$ cat src/rtl/riscv_pkg.sv
// Shared fetch-path types and defaults for the RISC-V front end.
package riscv_pkg;

   localparam int unsigned BYTE_ADDR_W = 12;
   localparam int unsigned WORD_ADDR_W = BYTE_ADDR_W - 2;
   localparam logic [31:0] RISCV_NOP   = 32'h0000_0013;

   typedef struct packed {
      logic [31:0]            inst;
      logic [BYTE_ADDR_W-1:0] pc;
   } fetch_entry_t;

endpackage

$ cat src/rtl/fetch_unit_if.sv
// Fetch-stage bus: instruction memory read port, decoder handshake, redirect and error.
interface fetch_unit_if #(
   parameter int unsigned BYTE_ADDR_W = riscv_pkg::BYTE_ADDR_W
);
   localparam int unsigned WORD_ADDR_W = BYTE_ADDR_W - 2;

   logic                   mem_rd_en_o;
   logic [WORD_ADDR_W-1:0] mem_addr_o;
   logic [31:0]            mem_data_i;
   logic                   inst_valid_o;
   logic [31:0]            inst_o;
   logic [BYTE_ADDR_W-1:0] inst_pc_o;
   logic                   dec_ready_i;
   logic                   redirect_i;
   logic [BYTE_ADDR_W-1:0] redirect_pc_i;
   logic                   fetch_err_o;

   modport master (
      output mem_rd_en_o, mem_addr_o, inst_valid_o, inst_o, inst_pc_o, fetch_err_o,
      input  mem_data_i, dec_ready_i, redirect_i, redirect_pc_i
   );

   modport slave (
      input  mem_rd_en_o, mem_addr_o, inst_valid_o, inst_o, inst_pc_o, fetch_err_o,
      output mem_data_i, dec_ready_i, redirect_i, redirect_pc_i
   );

endinterface

$ cat src/rtl/fetch_fifo.sv
// Small synchronous FIFO of fetched {inst, pc} entries with single-cycle flush.
module fetch_fifo
   import riscv_pkg::*;
#(
   parameter int unsigned DEPTH = 2
) (
   input  logic                       clk_i,
   input  logic                       rstn_i,
   input  logic                       i_push,
   input  logic                       i_pop,
   input  logic                       i_flush,
   input  fetch_entry_t               i_entry,
   output logic [$clog2(DEPTH):0]     o_count,
   output logic                       o_full,
   output logic                       o_empty,
   output fetch_entry_t               o_head
);

   localparam int unsigned PTR_W = $clog2(DEPTH);
   localparam int unsigned CNT_W = PTR_W + 1;

   fetch_entry_t     r_mem [DEPTH];
   logic [PTR_W-1:0] r_wptr;
   logic [PTR_W-1:0] r_rptr;
   logic [CNT_W-1:0] r_count;
   logic             w_do_push;
   logic             w_do_pop;

   assign w_do_pop  = i_pop && (r_count != '0);
   assign w_do_push = i_push && (!o_full || w_do_pop);

   always_ff @(posedge clk_i or negedge rstn_i) begin
      if (!rstn_i) begin
         r_mem   <= '{default: '0};
         r_wptr  <= '0;
         r_rptr  <= '0;
         r_count <= '0;
      end else if (i_flush) begin
         r_wptr  <= '0;
         r_rptr  <= '0;
         r_count <= '0;
      end else begin
         if (w_do_push) begin
            r_mem[r_wptr] <= i_entry;
            r_wptr        <= r_wptr + PTR_W'(1);
         end
         if (w_do_pop) r_rptr <= r_rptr + PTR_W'(1);
         r_count <= r_count + CNT_W'(w_do_push) - CNT_W'(w_do_pop);
      end
   end

   assign o_count = r_count;
   assign o_full  = (r_count == CNT_W'(DEPTH));
   assign o_empty = (r_count == '0);
   assign o_head  = r_mem[r_rptr];

endmodule

$ cat src/rtl/fetch_unit.sv
// Instruction fetch stage: owns the PC, reads a 1-cycle-latency memory and buffers words for decode.
module fetch_unit #(
   parameter int unsigned             BYTE_ADDR_W = riscv_pkg::BYTE_ADDR_W,
   parameter logic [BYTE_ADDR_W-1:0]  RESET_PC    = '0,
   parameter int unsigned             BUF_DEPTH   = 2
) (
   input  logic           clk_i,
   input  logic           rstn_i,
   fetch_unit_if.master   fetch
);
   import riscv_pkg::fetch_entry_t;

   localparam int unsigned CNT_W      = $clog2(BUF_DEPTH) + 1;
   localparam int unsigned OCC_W      = CNT_W + 1;
   localparam int unsigned ENTRY_PC_W = riscv_pkg::BYTE_ADDR_W;

   logic [BYTE_ADDR_W-1:0] r_pc;
   logic [BYTE_ADDR_W-1:0] r_issue_pc;
   logic                   r_inflight;
   logic                   r_err;

   logic [CNT_W-1:0]       w_count;
   logic [OCC_W-1:0]       w_occ;
   logic                   w_full;
   logic                   w_empty;
   logic                   w_pop;
   logic                   w_push;
   logic                   w_issue;
   fetch_entry_t           w_head;
   fetch_entry_t           w_entry;

   // Redirect wins over everything: it flushes, drops the returning word and blocks issue.
   always_comb begin
      w_pop   = !w_empty && fetch.dec_ready_i && !fetch.redirect_i;
      w_push  = r_inflight && !fetch.redirect_i;
      w_occ   = {1'b0, w_count} + OCC_W'(r_inflight) - OCC_W'(w_pop);
      w_issue = rstn_i && !r_err && !fetch.redirect_i && (w_occ < OCC_W'(BUF_DEPTH));
      w_entry = '{inst: fetch.mem_data_i, pc: ENTRY_PC_W'(r_issue_pc)};
   end

   always_ff @(posedge clk_i or negedge rstn_i) begin
      if (!rstn_i) begin
         r_pc       <= RESET_PC;
         r_issue_pc <= '0;
         r_inflight <= 1'b0;
         r_err      <= 1'b0;
      end else begin
         r_inflight <= w_issue;
         if (fetch.redirect_i) begin
            r_pc <= fetch.redirect_pc_i;
            if (fetch.redirect_pc_i[1:0] != 2'b00) r_err <= 1'b1;
         end else if (w_issue) begin
            r_pc       <= r_pc + BYTE_ADDR_W'(4);
            r_issue_pc <= r_pc;
         end
      end
   end

   fetch_fifo #(
      .DEPTH (BUF_DEPTH)
   ) u_fifo (
      .clk_i   (clk_i),
      .rstn_i  (rstn_i),
      .i_push  (w_push),
      .i_pop   (w_pop),
      .i_flush (fetch.redirect_i),
      .i_entry (w_entry),
      .o_count (w_count),
      .o_full  (w_full),
      .o_empty (w_empty),
      .o_head  (w_head)
   );

   a_no_overflow : assert property (@(posedge clk_i) disable iff (!rstn_i)
      !(w_push && w_full && !w_pop));

   assign fetch.mem_rd_en_o  = w_issue;
   assign fetch.mem_addr_o   = rstn_i ? r_pc[BYTE_ADDR_W-1:2] : '0;
   assign fetch.inst_valid_o = !w_empty;
   assign fetch.inst_o       = w_head.inst;
   assign fetch.inst_pc_o    = BYTE_ADDR_W'(w_head.pc);
   assign fetch.fetch_err_o  = r_err;

endmodule

$ cat src/flat_wrapper.sv
// flat-port wrapper written by rule: the top's interface ports become plain ports
module fetch_unit_flat import riscv_pkg::fetch_entry_t;
#(
   parameter int unsigned             BYTE_ADDR_W = riscv_pkg::BYTE_ADDR_W,
   parameter logic [BYTE_ADDR_W-1:0]  RESET_PC    = '0,
   parameter int unsigned             BUF_DEPTH   = 2
)
  (clk_i, rstn_i, fetch_mem_rd_en_o, fetch_mem_addr_o, fetch_inst_valid_o, fetch_inst_o, fetch_inst_pc_o, fetch_fetch_err_o, fetch_mem_data_i, fetch_dec_ready_i, fetch_redirect_i, fetch_redirect_pc_i);
  fetch_unit_if #(.BYTE_ADDR_W(BYTE_ADDR_W)) fetch_i ();
  input  logic clk_i;
  input  logic rstn_i;
  output wire logic [$bits(fetch_i.mem_rd_en_o)-1:0] fetch_mem_rd_en_o;
  output wire logic [$bits(fetch_i.mem_addr_o)-1:0] fetch_mem_addr_o;
  output wire logic [$bits(fetch_i.inst_valid_o)-1:0] fetch_inst_valid_o;
  output wire logic [$bits(fetch_i.inst_o)-1:0] fetch_inst_o;
  output wire logic [$bits(fetch_i.inst_pc_o)-1:0] fetch_inst_pc_o;
  output wire logic [$bits(fetch_i.fetch_err_o)-1:0] fetch_fetch_err_o;
  input wire logic [$bits(fetch_i.mem_data_i)-1:0] fetch_mem_data_i;
  input wire logic [$bits(fetch_i.dec_ready_i)-1:0] fetch_dec_ready_i;
  input wire logic [$bits(fetch_i.redirect_i)-1:0] fetch_redirect_i;
  input wire logic [$bits(fetch_i.redirect_pc_i)-1:0] fetch_redirect_pc_i;
  assign fetch_mem_rd_en_o = fetch_i.mem_rd_en_o;
  assign fetch_mem_addr_o = fetch_i.mem_addr_o;
  assign fetch_inst_valid_o = fetch_i.inst_valid_o;
  assign fetch_inst_o = fetch_i.inst_o;
  assign fetch_inst_pc_o = fetch_i.inst_pc_o;
  assign fetch_fetch_err_o = fetch_i.fetch_err_o;
  assign fetch_i.mem_data_i = fetch_mem_data_i;
  assign fetch_i.dec_ready_i = fetch_dec_ready_i;
  assign fetch_i.redirect_i = fetch_redirect_i;
  assign fetch_i.redirect_pc_i = fetch_redirect_pc_i;
  fetch_unit #(.BYTE_ADDR_W(BYTE_ADDR_W), .RESET_PC(RESET_PC), .BUF_DEPTH(BUF_DEPTH)) u_core (.clk_i(clk_i), .rstn_i(rstn_i), .fetch(fetch_i));
endmodule
$ cat config.mk
export PLATFORM = ihp-sg13g2
export DESIGN_NAME = fetch_unit_flat
export DESIGN_NICKNAME = d
export VERILOG_FILES = /design/src/rtl/riscv_pkg.sv /design/src/rtl/fetch_unit_if.sv /design/src/rtl/fetch_fifo.sv /design/src/rtl/fetch_unit.sv /design/src/flat_wrapper.sv
export SDC_FILE = /design/constraint.sdc
export NUM_CORES = 1
export LEC_CHECK = 0
export ABC_AREA = 1
export BUFFER_PORTS_ARGS = -buffer_cell sg13g2_buf_2
export CORE_MARGIN = 20
export CORE_UTILIZATION = 60
export CTS_CLUSTER_SIZE = 5
export DETAILED_ROUTE_END_ITERATION = 6
export GPL_ROUTABILITY_DRIVEN = 1
export GPL_TIMING_DRIVEN = 0
export PLACE_DENSITY = 0.87
export SETUP_SLACK_MARGIN = 0.05
export SLEW_MARGIN = 20
export SYNTH_ARGS = -nofsm -noshare
export SYNTH_HDL_FRONTEND = slang
export SYNTH_HIERARCHICAL = 1
export SYNTH_SLANG_ARGS = --single-unit
$ cat constraint.sdc
create_clock -name clk_i -period 1.8 [get_ports clk_i]
set_clock_uncertainty 0.1 [all_clocks]
set_input_delay 0.09 -clock clk_i [delete_from_list [all_inputs] [get_ports clk_i]]
set_output_delay 0.09 -clock clk_i [all_outputs]
set_load 0.005 [all_outputs]
## After elaboration in Yosys (flattened, before gate mapping)

Index checks and enable logic that the tools add are counted.
Widths: inputs -> output; s select.

| storage, ports and cells | value |
|---|---|
| flip-flop bits (word level) | 118 |
| input port bits | 48 |
| output and inout bits | 57 |
| word-level logic and storage cells | 63 |

| cells by class | value |
|---|---|
| $add $sub $neg | 7 |
| magnitude comparators | 4 |
| equality and inequality tests | 1 |
| muxes and demuxes | 14 |
| bitwise logic cells | 3 |
| reductions and logical operators | 23 |

Operator list:

| cell | count |
|---|---|
| $mux 44 | 4 |
| $bwmux 88 | 1 |
| $demux 44 s1 | 1 |
| $mux 12 | 2 |
| $add 12x3->12 const B | 1 |
| $mux 10 | 1 |
| $reduce_bool 2->1 | 5 |
| $logic_and 1x1->1 | 9 |
| $reduce_and 2->1 | 3 |
| $ge 2x2->1 const B | 2 |
| $logic_not 1->1 | 4 |
| $mux 1 | 4 |
| $not 1->2 | 2 |
| $add 2x1->3 | 1 |
| $lt 3x2->1 const B | 1 |
| $sub 3x1->3 | 1 |
| $add 1x1->1 const B | 2 |
| $add 2x1->2 | 1 |
| $eq 2x2->1 const B | 1 |
| $logic_not 2->1 | 1 |
| $lt 2x1->1 const B | 1 |
| $mux 2 | 1 |
| $sub 2x1->2 | 1 |
| $logic_or 1x1->1 | 1 |
| $not 1->1 | 1 |

## Logic depth before layout (Yosys ltp)

Gate-level depths: netlist of run 1.

| depth | value |
|---|---|
| word-level depth | 10 |
| depth in mapped cells | 11 |
| gate-level depth less buffers | 11 |

## Cells and area by module

Netlist of run 1, hierarchy kept.

Modules (own cells, without submodules):

| module | times used | cells an instance | area each (µm²) | sequential area each (µm²) |
|---|---|---|---|---|
| fetch_fifo | 1 | 417 | 7,566.0 | 4,507.0 |
| fetch_unit | 1 | 168 | 2,464.0 | 1,273.7 |

## Worst setup path before layout of run 1

Ideal clock, no wire load.

| timing path | value |
|---|---|
| path kind | register to register |
| from | register u_core.u_fifo.r_count[0], in the netlist u_core/u_fifo/o_count[0] |
| to | register u_core/u_fifo/r_mem[44] (netlist bit) |
| library setup time | 0.126 ns |
| data arrival time | 1.018 ns |
| required time | 1.574 ns |
| setup slack | 0.555 ns |
| stages on the path, launching flop included | 10 |
| path buffers | 3 |
| period minus slack after synthesis | 1.245 ns |
| cells stage by stage | dfrbpq_1 > nor2_1 > nor3_2 > inv_1 > a21oi_2 > nand3_1 > buf_4 > buf_8 > buf_8 > o21ai_1 |

| on the way | value |
|---|---|
| cells in the longest elaborated chain, start to end | 8 |
| elaborated cells between the ends (all ways) | 11 |
| classes of those cells | eq/ne (1); reduce/logical (10) |

RTL lines:

| element | line | text |
|---|---|---|
| from (decl) | fetch_fifo.sv:25 | `logic [CNT_W-1:0] r_count;` |
| from (signal assigned) | fetch_fifo.sv:48 | `r_count <= r_count + CNT_W'(w_do_push) - CNT_W'(w_do_pop);` |
| $logic_not 2->1 | fetch_fifo.sv:54 | `assign o_empty = (r_count == '0);` |
| via u_core.w_empty | fetch_unit.sv:25 | `logic w_empty;` |
| $logic_not 1->1 | fetch_unit.sv:34 | `w_pop = !w_empty && fetch.dec_ready_i && !fetch.redirect_i;` |
| $logic_and 1x1->1 (2 in a row) | fetch_unit.sv:34 |  |
| via u_core.w_pop | fetch_unit.sv:26 | `logic w_pop;` |
| $logic_and 1x1->1 | fetch_fifo.sv:29 | `assign w_do_pop = i_pop && (r_count != '0);` |
| $logic_or 1x1->1 | fetch_fifo.sv:30 | `assign w_do_push = i_push && (!o_full \|\| w_do_pop);` |
| $logic_and 1x1->1 | fetch_fifo.sv:30 |  |
| $reduce_and 2->1 (no line) | n/a |  |
| to (signal, indexed assignment) | fetch_fifo.sv:44 | `r_mem[r_wptr] <= i_entry;` |
| to (decl) | fetch_fifo.sv:22 | `fetch_entry_t r_mem [DEPTH];` |

The timed path passes the listed nets, and every way through them passes these cells.
A chain may end at the register's enable or synchronous reset.

## Final worst setup path of run 1

| timing path | value |
|---|---|
| from | register u_core.u_fifo.r_count[0], in the netlist u_core/u_fifo/o_count[0] |
| to | register u_core/u_fifo/r_mem[38] (netlist bit) |

The elaborated chain is that of the path after synthesis.

==> summary.txt, run 1 <==
Detailed routing
  • Uppermost layer routed: Metal5
  • DR vias/cell: 6.38
  • Remaining DRCs: 0
  • Final WL: 25.7 mm
  • Final ANT Viol Nets: 0
  • Metal3 Wirelength: 9.79 mm
  • Wire length on Metal4: 2.36 mm
  • Number of DRC markers in iteration 0: 419
  • Wire per inst: 30.1 um
  • Drt pass-1 iters: 5
  • Vias: 5438
  • Wire length on Metal2: between 10 and 15 mm

Global route
  • Vias in the first global route: roughly 5300
  • Grt total ovfl: 0
  • First-pass GRT wire length: about 39 mm
  • Gr usage total: 12.1%
  • Initial antenna violation count: 0
  • Largest net degree at the start of global routing: 17

Power
  • P_int: 5080 uW
  • PwrDens: 462 nW/um^2
  • Peak supply drop: 5640 uV
  • Clock Power Share: a little over a third
  • Net Sw Frac: 16.9%
  • Leak: 0.310 uW
  • Total Power: 6110 uW
  • P_sw: 1030 uW
  • Comb pwr share: 4.5%
  • Sequential power share: 59.4%

Setup path
  • Buf+Inv Stages, Crit Path: 6
  • CP max FO: 8
  • Critical path type: register to register
  • Critical Path Max Stage Delay: 0.24 ns
  • Critical path, cell by cell: nor2_2 -> nor3_2 -> inv_2 -> a21oi_2 -> nand2_1 -> buf_4 -> buf_8 -> buf_2 -> buf_8 -> buf_2 -> o21ai_1
  • Setup crit end kind: register
  • CP delay by family, top: buffers and inverters
  • WP data required: 1.98 ns
  • Worst reg2reg path depth: 11
  • Critical Path Start Type: register
  • CP max stage cell: dfrbpq_2
  • Critical path depth in cells: 11
  • Arr. time, crit path: 1.86 ns

Die
  • Die ar.: 28700 um^2
  • Io pins: 105
  • Tapcell Cnt: 0
  • Starting Density: 62.3%
  • Core footprint: about 16000 um^2
  • Rows: 33
  • Die H: 169 um
  • Die W: 169 um

Timing
  • Slew headroom: 88.5%
  • Pins Over Slew Limit: 0
  • Final worst path period need: 1.69 ns
  • Worst Max-Slew Pin Slew: 0.288 ns
  • Fin crit share: 93.6%
  • Final setup viols: 0
  • Final worst slack: about 0.11 ns
  • Fin. Hold Viols: 0
  • RSZ-0062 raised after global routing: false
  • FMAX: 593 MHz
  • Max-fanout violation count: 1

Hold path
  • Hold Path Class: input port to asynchronous set/reset pin

Placement
  • Buffers on Ports: about 100
  • DP Worst Slack: -0.235 ns
  • Post-DP HPWL: 16.1 mm
  • Final GP Congestion: 0.536
  • Placement Cell Area: 11300 um^2

Clock tree
  • Max H-tree Level: 5
  • CTS tree: done
  • Clock-pin slew on the worst setup and hold paths: approximately 0.040 ns
  • CTS sink count: 118
  • Clk Tree Root Cell: buf_4
  • Total CTS buffers: 49
  • Clock Latency Late Sink: 0.43 ns
  • Clk buf depth: 3

Job
  • Max Cap Viol: 0

Layout
  • Cell area after layout: 13200 um^2
  • Seq. cell area: 5780 um^2
  • Share of post-route cells with drive strength above 1: 24.5%
  • Area of the multi-input gates: 3420 um^2
  • Ant. Diodes: 0
  • Nets: 893
  • Final core utilization: 82.1%
  • FILL cells: 499
  • Area grow syn2layout: 31.9%

Yosys
  • Post-synthesis sequential area ratio: 57.6%
  • Post-synth cell types: 25
  • Post-synth top area cell: dfrbpq_1
  • Flops & latches, synth: 118
  • Top cell type's share of synthesized area: ~58%
  • Syn nets: 633
  • Yosys warnings: 5
  • Synthesized area per cell: 17.1 um^2
  • Most used DFF post-synth: dfrbpq_1
  • Post-Synthesis Cell Area: 10000 um^2
  • Mapped Cells: 585
  • Ranking of synthesized cells by area: dfrbpq_1 58%, nand2_1 11%, o21ai_1 9.3%, mux2_1 8.3%, inv_1 4.3%
  • Most common cell in the netlist: nand2_1
  • Post-synth top cells: 151 x nand2_1, 118 x dfrbpq_1, 103 x o21ai_1

Run status
  • Status: finished, violations left
  • Failing checks: max-fanout violations
-- cell families (layout without fill, tap and decap cells) --
logic type             after synthesis  in the layout  synth area share, %
AND/OR/NAND/NOR                    198            198                 15.5
flip-flops                         118            118                 57.6
buffers and inverters              112            380                 8.27
AO/OA/AOI/OAI                      109            109                 10.0
multiplexers                        46             46                 8.32
XOR/XNOR                             2              2                0.289
-- final cells by class --
cell class,count,area share [%]
Sequential cell,118,43.7
Multi-Input combinational cell,355,25.9
Inverter,80,3.33
Clock buffer,49,6.47
Timing Repair Buffer,210,17.2
Clock inverter,10,0.411
Buffer,31,2.95
-- power groups by stage --
stage,sequential [uW],clock (uW),combinational (uW)
finish,3630,2200,274
global route,3630,2310,295
CTS,3630,2140,263
detailed placement,3670,0,185
global placement,3670,0,161
floorplan,3660,0,76.0
-- path summary, 6_finish.rpt --
kind | slack [ns] | endpoint | startpoint
setup / recovery | 0.11 | u_core/u_fifo/r_mem[38] | u_core/u_fifo/o_count[0]
hold / removal | 0.02 | u_core/u_fifo/r_mem[75] | rstn_i
setup reg to reg | 0.11 | u_core/u_fifo/r_mem[38] | u_core/u_fifo/o_count[0]
hold reg to reg | 0.19 | u_core/r_issue_pc[6] | u_core/r_issue_pc[6]
max in group asynchronous | 0.71 | u_core/u_fifo/r_mem[58] | rstn_i
min in group clk_i | 0.04 | u_core/u_fifo/r_rptr | fetch_redirect_i
-- through the flow --
| step | cells | TNS, ns | hold WS [ns] |
|---|---|---|---|
| floorplan | 585 | 0 | 0.0870 |
| global placement | 689 | -18.08 | 0.167 |
| detailed placement | 737 | -5.10 | 0.171 |
| CTS | 852 | 0 | 0.00448 |
| global route | 853 | 0 | 0.0177 |
| finish | 853 | 0 | 0.0215 |
-- state kept, by name, indices dropped and copies added (netlist names) --
name,cells
u_core/fetch.fetch_err_o,1
u_core/r_inflight,1
u_core/r_issue_pc,12
u_core/r_pc,12
u_core/u_fifo/o_count,2
u_core/u_fifo/r_mem,88
u_core/u_fifo/r_rptr,1
u_core/u_fifo/r_wptr,1
-- worst register-to-register path, delay by kind of cell, from the launching register on --
family	cells	stage delay, ns
AND/OR/NAND/NOR	3	0.27
AO/OA/AOI/OAI	2	0.28
flip-flops	1	0.24
buffers and inverters	6	0.63
-- what timing repair did --
item,CTS,global route
setup buffers,0,1
resized for setup,11,11
endpoints found under the setup margin,55,56
pin swaps,0,3
endpoints found under the hold margin,82,1
hold buffers,56,1
-- cell usage in the layout (no fill, tap or decap), types with 7 or more instances in the layout --
cell type / instances
buf_4: 38
inv_1: 87
nor2_1: 7
buf_2: 131
o21ai_1: 103
mux2_1: 46
buf_1: 40
nand3_1: 23
buf_8: 24
dlygate4sd3_1: 57
dfrbpq_1: 116
nand2_1: 151
-- metal layers --
metal	global-route usage, %	up-vias
Metal1	-	2509
Metal2	34.0	2581
Metal3	15.8	346
Metal4	1.08	2
Metal5	0	-
Power figures use the tool's default switching activity.
==> run 2: changes to the inputs <==
--- a/config.mk
+++ b/config.mk
@@ -7,13 +7,14 @@
 export LEC_CHECK = 0
 export ABC_AREA = 1
 export BUFFER_PORTS_ARGS = -buffer_cell sg13g2_buf_2
-export CORE_MARGIN = 20
+export CORE_MARGIN = 18
 export CORE_UTILIZATION = 60
 export CTS_CLUSTER_SIZE = 5
 export DETAILED_ROUTE_END_ITERATION = 6
 export GPL_ROUTABILITY_DRIVEN = 1
 export GPL_TIMING_DRIVEN = 0
 export PLACE_DENSITY = 0.87
+export REMOVE_ABC_BUFFERS = 1
 export SETUP_SLACK_MARGIN = 0.05
 export SLEW_MARGIN = 20
 export SYNTH_ARGS = -nofsm -noshare
==> summary.txt, run 2 (synthesis results as in run 1) <==
Run status
  • Status: finished, violations left
  • Failing checks: max-fanout violations

Layout
  • Share of post-route cells with drive strength above 1: 21.4% (-3.1 points)
  • Commonest non-fill, non-tap cells in the layout: 150 x nand2_1, 116 x dfrbpq_1, 114 x buf_2
  • FILL cells: 573 (+15%)
  • Cell area after layout: 12900 um^2 (-2.6%)
  • Seq. cell area: 5780 um^2 (unchanged)
  • Largest registers: u_core/u_fifo/r_mem (88), u_core/r_issue_pc (12), u_core/r_pc (12)
  • Ant. Diodes: 0 (unchanged)
  • Nets: 878 (-1.7%)
  • Largest reg by FF count: u_core/u_fifo/r_mem
  • Area grow syn2layout: 28.5%
  • Largest register FFs: 88 (unchanged)
  • Most common cell after layout, fill and taps aside: nand2_1
  • Area of the multi-input gates: 3420 um^2 (unchanged)

Clock tree
  • Clock-pin slew on the worst setup and hold paths: 0.04 ns (about the same)
  • Max H-tree Level: 5 (unchanged)
  • Clk buf depth: 3 (unchanged)
  • CTS sink count: 118 (unchanged)
  • Total CTS buffers: 49 (unchanged)
  • Clk Tree Root Cell: buf_4
  • Clock Latency Late Sink: 0.43 ns (about the same)
  • CTS tree: done

Detailed routing
  • Final WL: 21.8 mm (-15%)
  • Drt pass-1 iters: 4 (-1)
  • Wire length on Metal2: 12.0 mm (-11%)
  • Metal3 Wirelength: 8.52 mm (-13%)
  • Number of DRC markers in iteration 0: 402 (-4.1%)
  • Wire per inst: 26.0 um (-14%)
  • Wire length on Metal4: 1.23 mm (-48%)
  • Remaining DRCs: 0 (unchanged)
  • Final ANT Viol Nets: 0 (unchanged)
  • Vias: 5007 (-7.9%)
  • DR vias/cell: 5.97 (-6.3%)

Timing
  • Fin. Hold Viols: 0 (unchanged)
  • Worst Max-Slew Pin Slew: 0.268 ns (-0.0206 ns)
  • RSZ-0062 raised after global routing: false
  • Max-fanout violation count: 1 (unchanged)
  • Final setup viols: 0 (unchanged)
  • Slew headroom: 89.3% (+0.82 points)
  • Pins Over Slew Limit: 0 (unchanged)
  • FMAX: 622 MHz (+4.9%)
  • Fin crit share: 89.3% (-4.4 points)
  • Final worst path period need: 1.61 ns (-0.0783 ns)

Setup path
  • Worst reg2reg path depth: 10 (-1)
  • CP max FO: 8 (unchanged)
  • Critical Path End: u_core/u_fifo/r_mem[69]
  • CP startpoint: u_core/u_fifo/o_count[0]
  • Critical path type: register to register
  • R2r setup slk: 0.19 ns (+0.08 ns)
  • Critical Path Max Stage Delay: 0.25 ns (about the same)
  • Critical path depth in cells: 10 (-1)
  • FF-to-FF Start: u_core/u_fifo/o_count[0]
  • Buf+Inv Stages, Crit Path: 5 (-1)
  • WP data required: 1.99 ns (about the same)
  • Worst R2R End: u_core/u_fifo/r_mem[69]
  • Critical path, cell by cell: nor2_1 -> nor3_2 -> inv_2 -> a21oi_2 -> nand3_1 -> buf_2 -> buf_1 -> buf_4 -> buf_2 -> o21ai_1
  • Setup crit end kind: register
  • CP max stage cell: dfrbpq_2
  • Cell mode on critical path: buf_2
  • Arr. time, crit path: 1.79 ns (-0.07 ns)
  • Critical Path Start Type: register
  • CP delay by family, top: buffers and inverters

Die
  • Die H: 165 um (-2.4%)
  • Starting Density: 62.5% (+0.23 points)
  • Rows: 33 (unchanged)
  • Core footprint: 16000 um^2 (-0.37%)
  • Die ar.: 27300 um^2 (-4.7%)
  • Io pins: 105 (unchanged)
  • Die W: 165 um (-2.4%)
  • Tapcell Cnt: 0 (unchanged)

Placement
  • Final GP Congestion: 0.522 (-2.5%)
  • Placement Cell Area: 11100 um^2 (-2.2%)
  • Buffers on Ports: 104 (unchanged)
  • Post-DP HPWL: 14.2 mm (-12%)

Power
  • PwrDens: 468 nW/um^2 (+1.3%)
  • Leak: 0.309 uW (-0.45%)
  • Net Sw Frac: 16.0% (-0.94 points)
  • P_sw: 964 uW (-6.8%)
  • Total Power: 6030 uW (-1.2%)
  • P_int: 5070 uW (-0.13%)
  • Clock Power Share: 35.5% (-0.6 points)
  • Peak supply drop: 9770 uV (+73%)
  • Sequential power share: 60.2% (+0.8 points)
  • Comb pwr share: 4.3% (-0.2 points)

Global route
  • Grt total ovfl: 0 (unchanged)
  • Vias in the first global route: 4996 (-5.5%)
  • Gr usage total: 11.0% (-1.1 points)
  • First-pass GRT wire length: 34.2 mm (-12%)
  • Largest net degree at the start of global routing: 17 (unchanged)
  • Initial antenna violation count: 0 (unchanged)

Hold path
  • Hold Path Cell Cnt: 5
  • Hold Path Class: input port to register

Job
  • Max Cap Viol: 0 (unchanged)
==> run 2: cell types whose count changed in the layout (fill, tap and decap cells not counted), sizes merged <==
cell         change
buf             -11
dlygate4sd3      -4
==> run 2: worst min-delay path by stage <==
stage                     slack, ns             end                    from
after global placement         0.17  u_core/r_pc[2]  fetch_redirect_pc_i[2]
after CTS                      0.04  u_core/r_pc[3]        fetch_redirect_i
after floorplan                0.07  u_core/r_pc[0]        fetch_redirect_i
final                          0.05  u_core/r_pc[3]        fetch_redirect_i
after detailed placement       0.17  u_core/r_pc[2]  fetch_redirect_pc_i[2]
after global routing           0.05  u_core/r_pc[3]        fetch_redirect_i
==> run 2: metal layers <==
| metal | track usage, % | vias to the layer above | share of wire, % |
|---|---|---|---|
| Metal5 | 0 | - | 0.046 |
| Metal4 | 0.554 | 2 | 5.7 |
| Metal3 | 14.9 | 205 | 39 |
| Metal2 | 30.5 | 2331 | 55 |
| Metal1 | - | 2469 | - |
==> run 2: final cells by class <==
class,instances,share of cell area (%)
Clock buffer,49,6.64
Clock inverter,10,0.422
Inverter,80,3.41
Multi-Input combinational cell,355,26.6
Sequential cell,118,44.9
Timing Repair Buffer,226,18.1
==> run 2: stage by stage <==
| step | hold slack (ns) | setup TNS (ns) | worst slack [ns] | util [%] | std cells |
|---|---|---|---|---|---|
| after floorplan | 0.0713 | -69.99 | -1.08 | - | 553 |
| after global placement | 0.167 | -169.94 | -2.11 | 65.9 | 657 |
| after detailed placement | 0.169 | -9.10 | -0.324 | 69.0 | 725 |
| after CTS | 0.0351 | 0 | 0.0755 | 80.2 | 838 |
| after global routing | 0.0461 | 0 | 0.0514 | 80.3 | 838 |
| final | 0.0543 | 0 | 0.193 | 80.3 | 838 |
==> run 2: timing repair <==
action / 4_1_cts / 5_1_grt
hold buffers: 53 / 0
pin swaps: 1 / 2
resized for setup: 4 / 12
cloned: 0 / 0
endpoints found under the hold margin: 80 / 0
setup buffers: 1 / 0
endpoints found under the setup margin: 28 / 50
==> run 2: worst min-delay path: cells and delay by family <==
family	cells	cell delay, ns
buf+inv	3	0.32
simple gates	2	0.12
==> run 2: power by group through the flow <==
stage	sequential [uW]	combinational, uW	clock (uW)
6_report	3630	259	2140
5_1_grt	3630	283	2290
4_1_cts	3630	251	2130
3_5_place_dp	3660	179	0
3_3_place_gp	3670	156	0
2_1_floorplan	3660	69.7	0
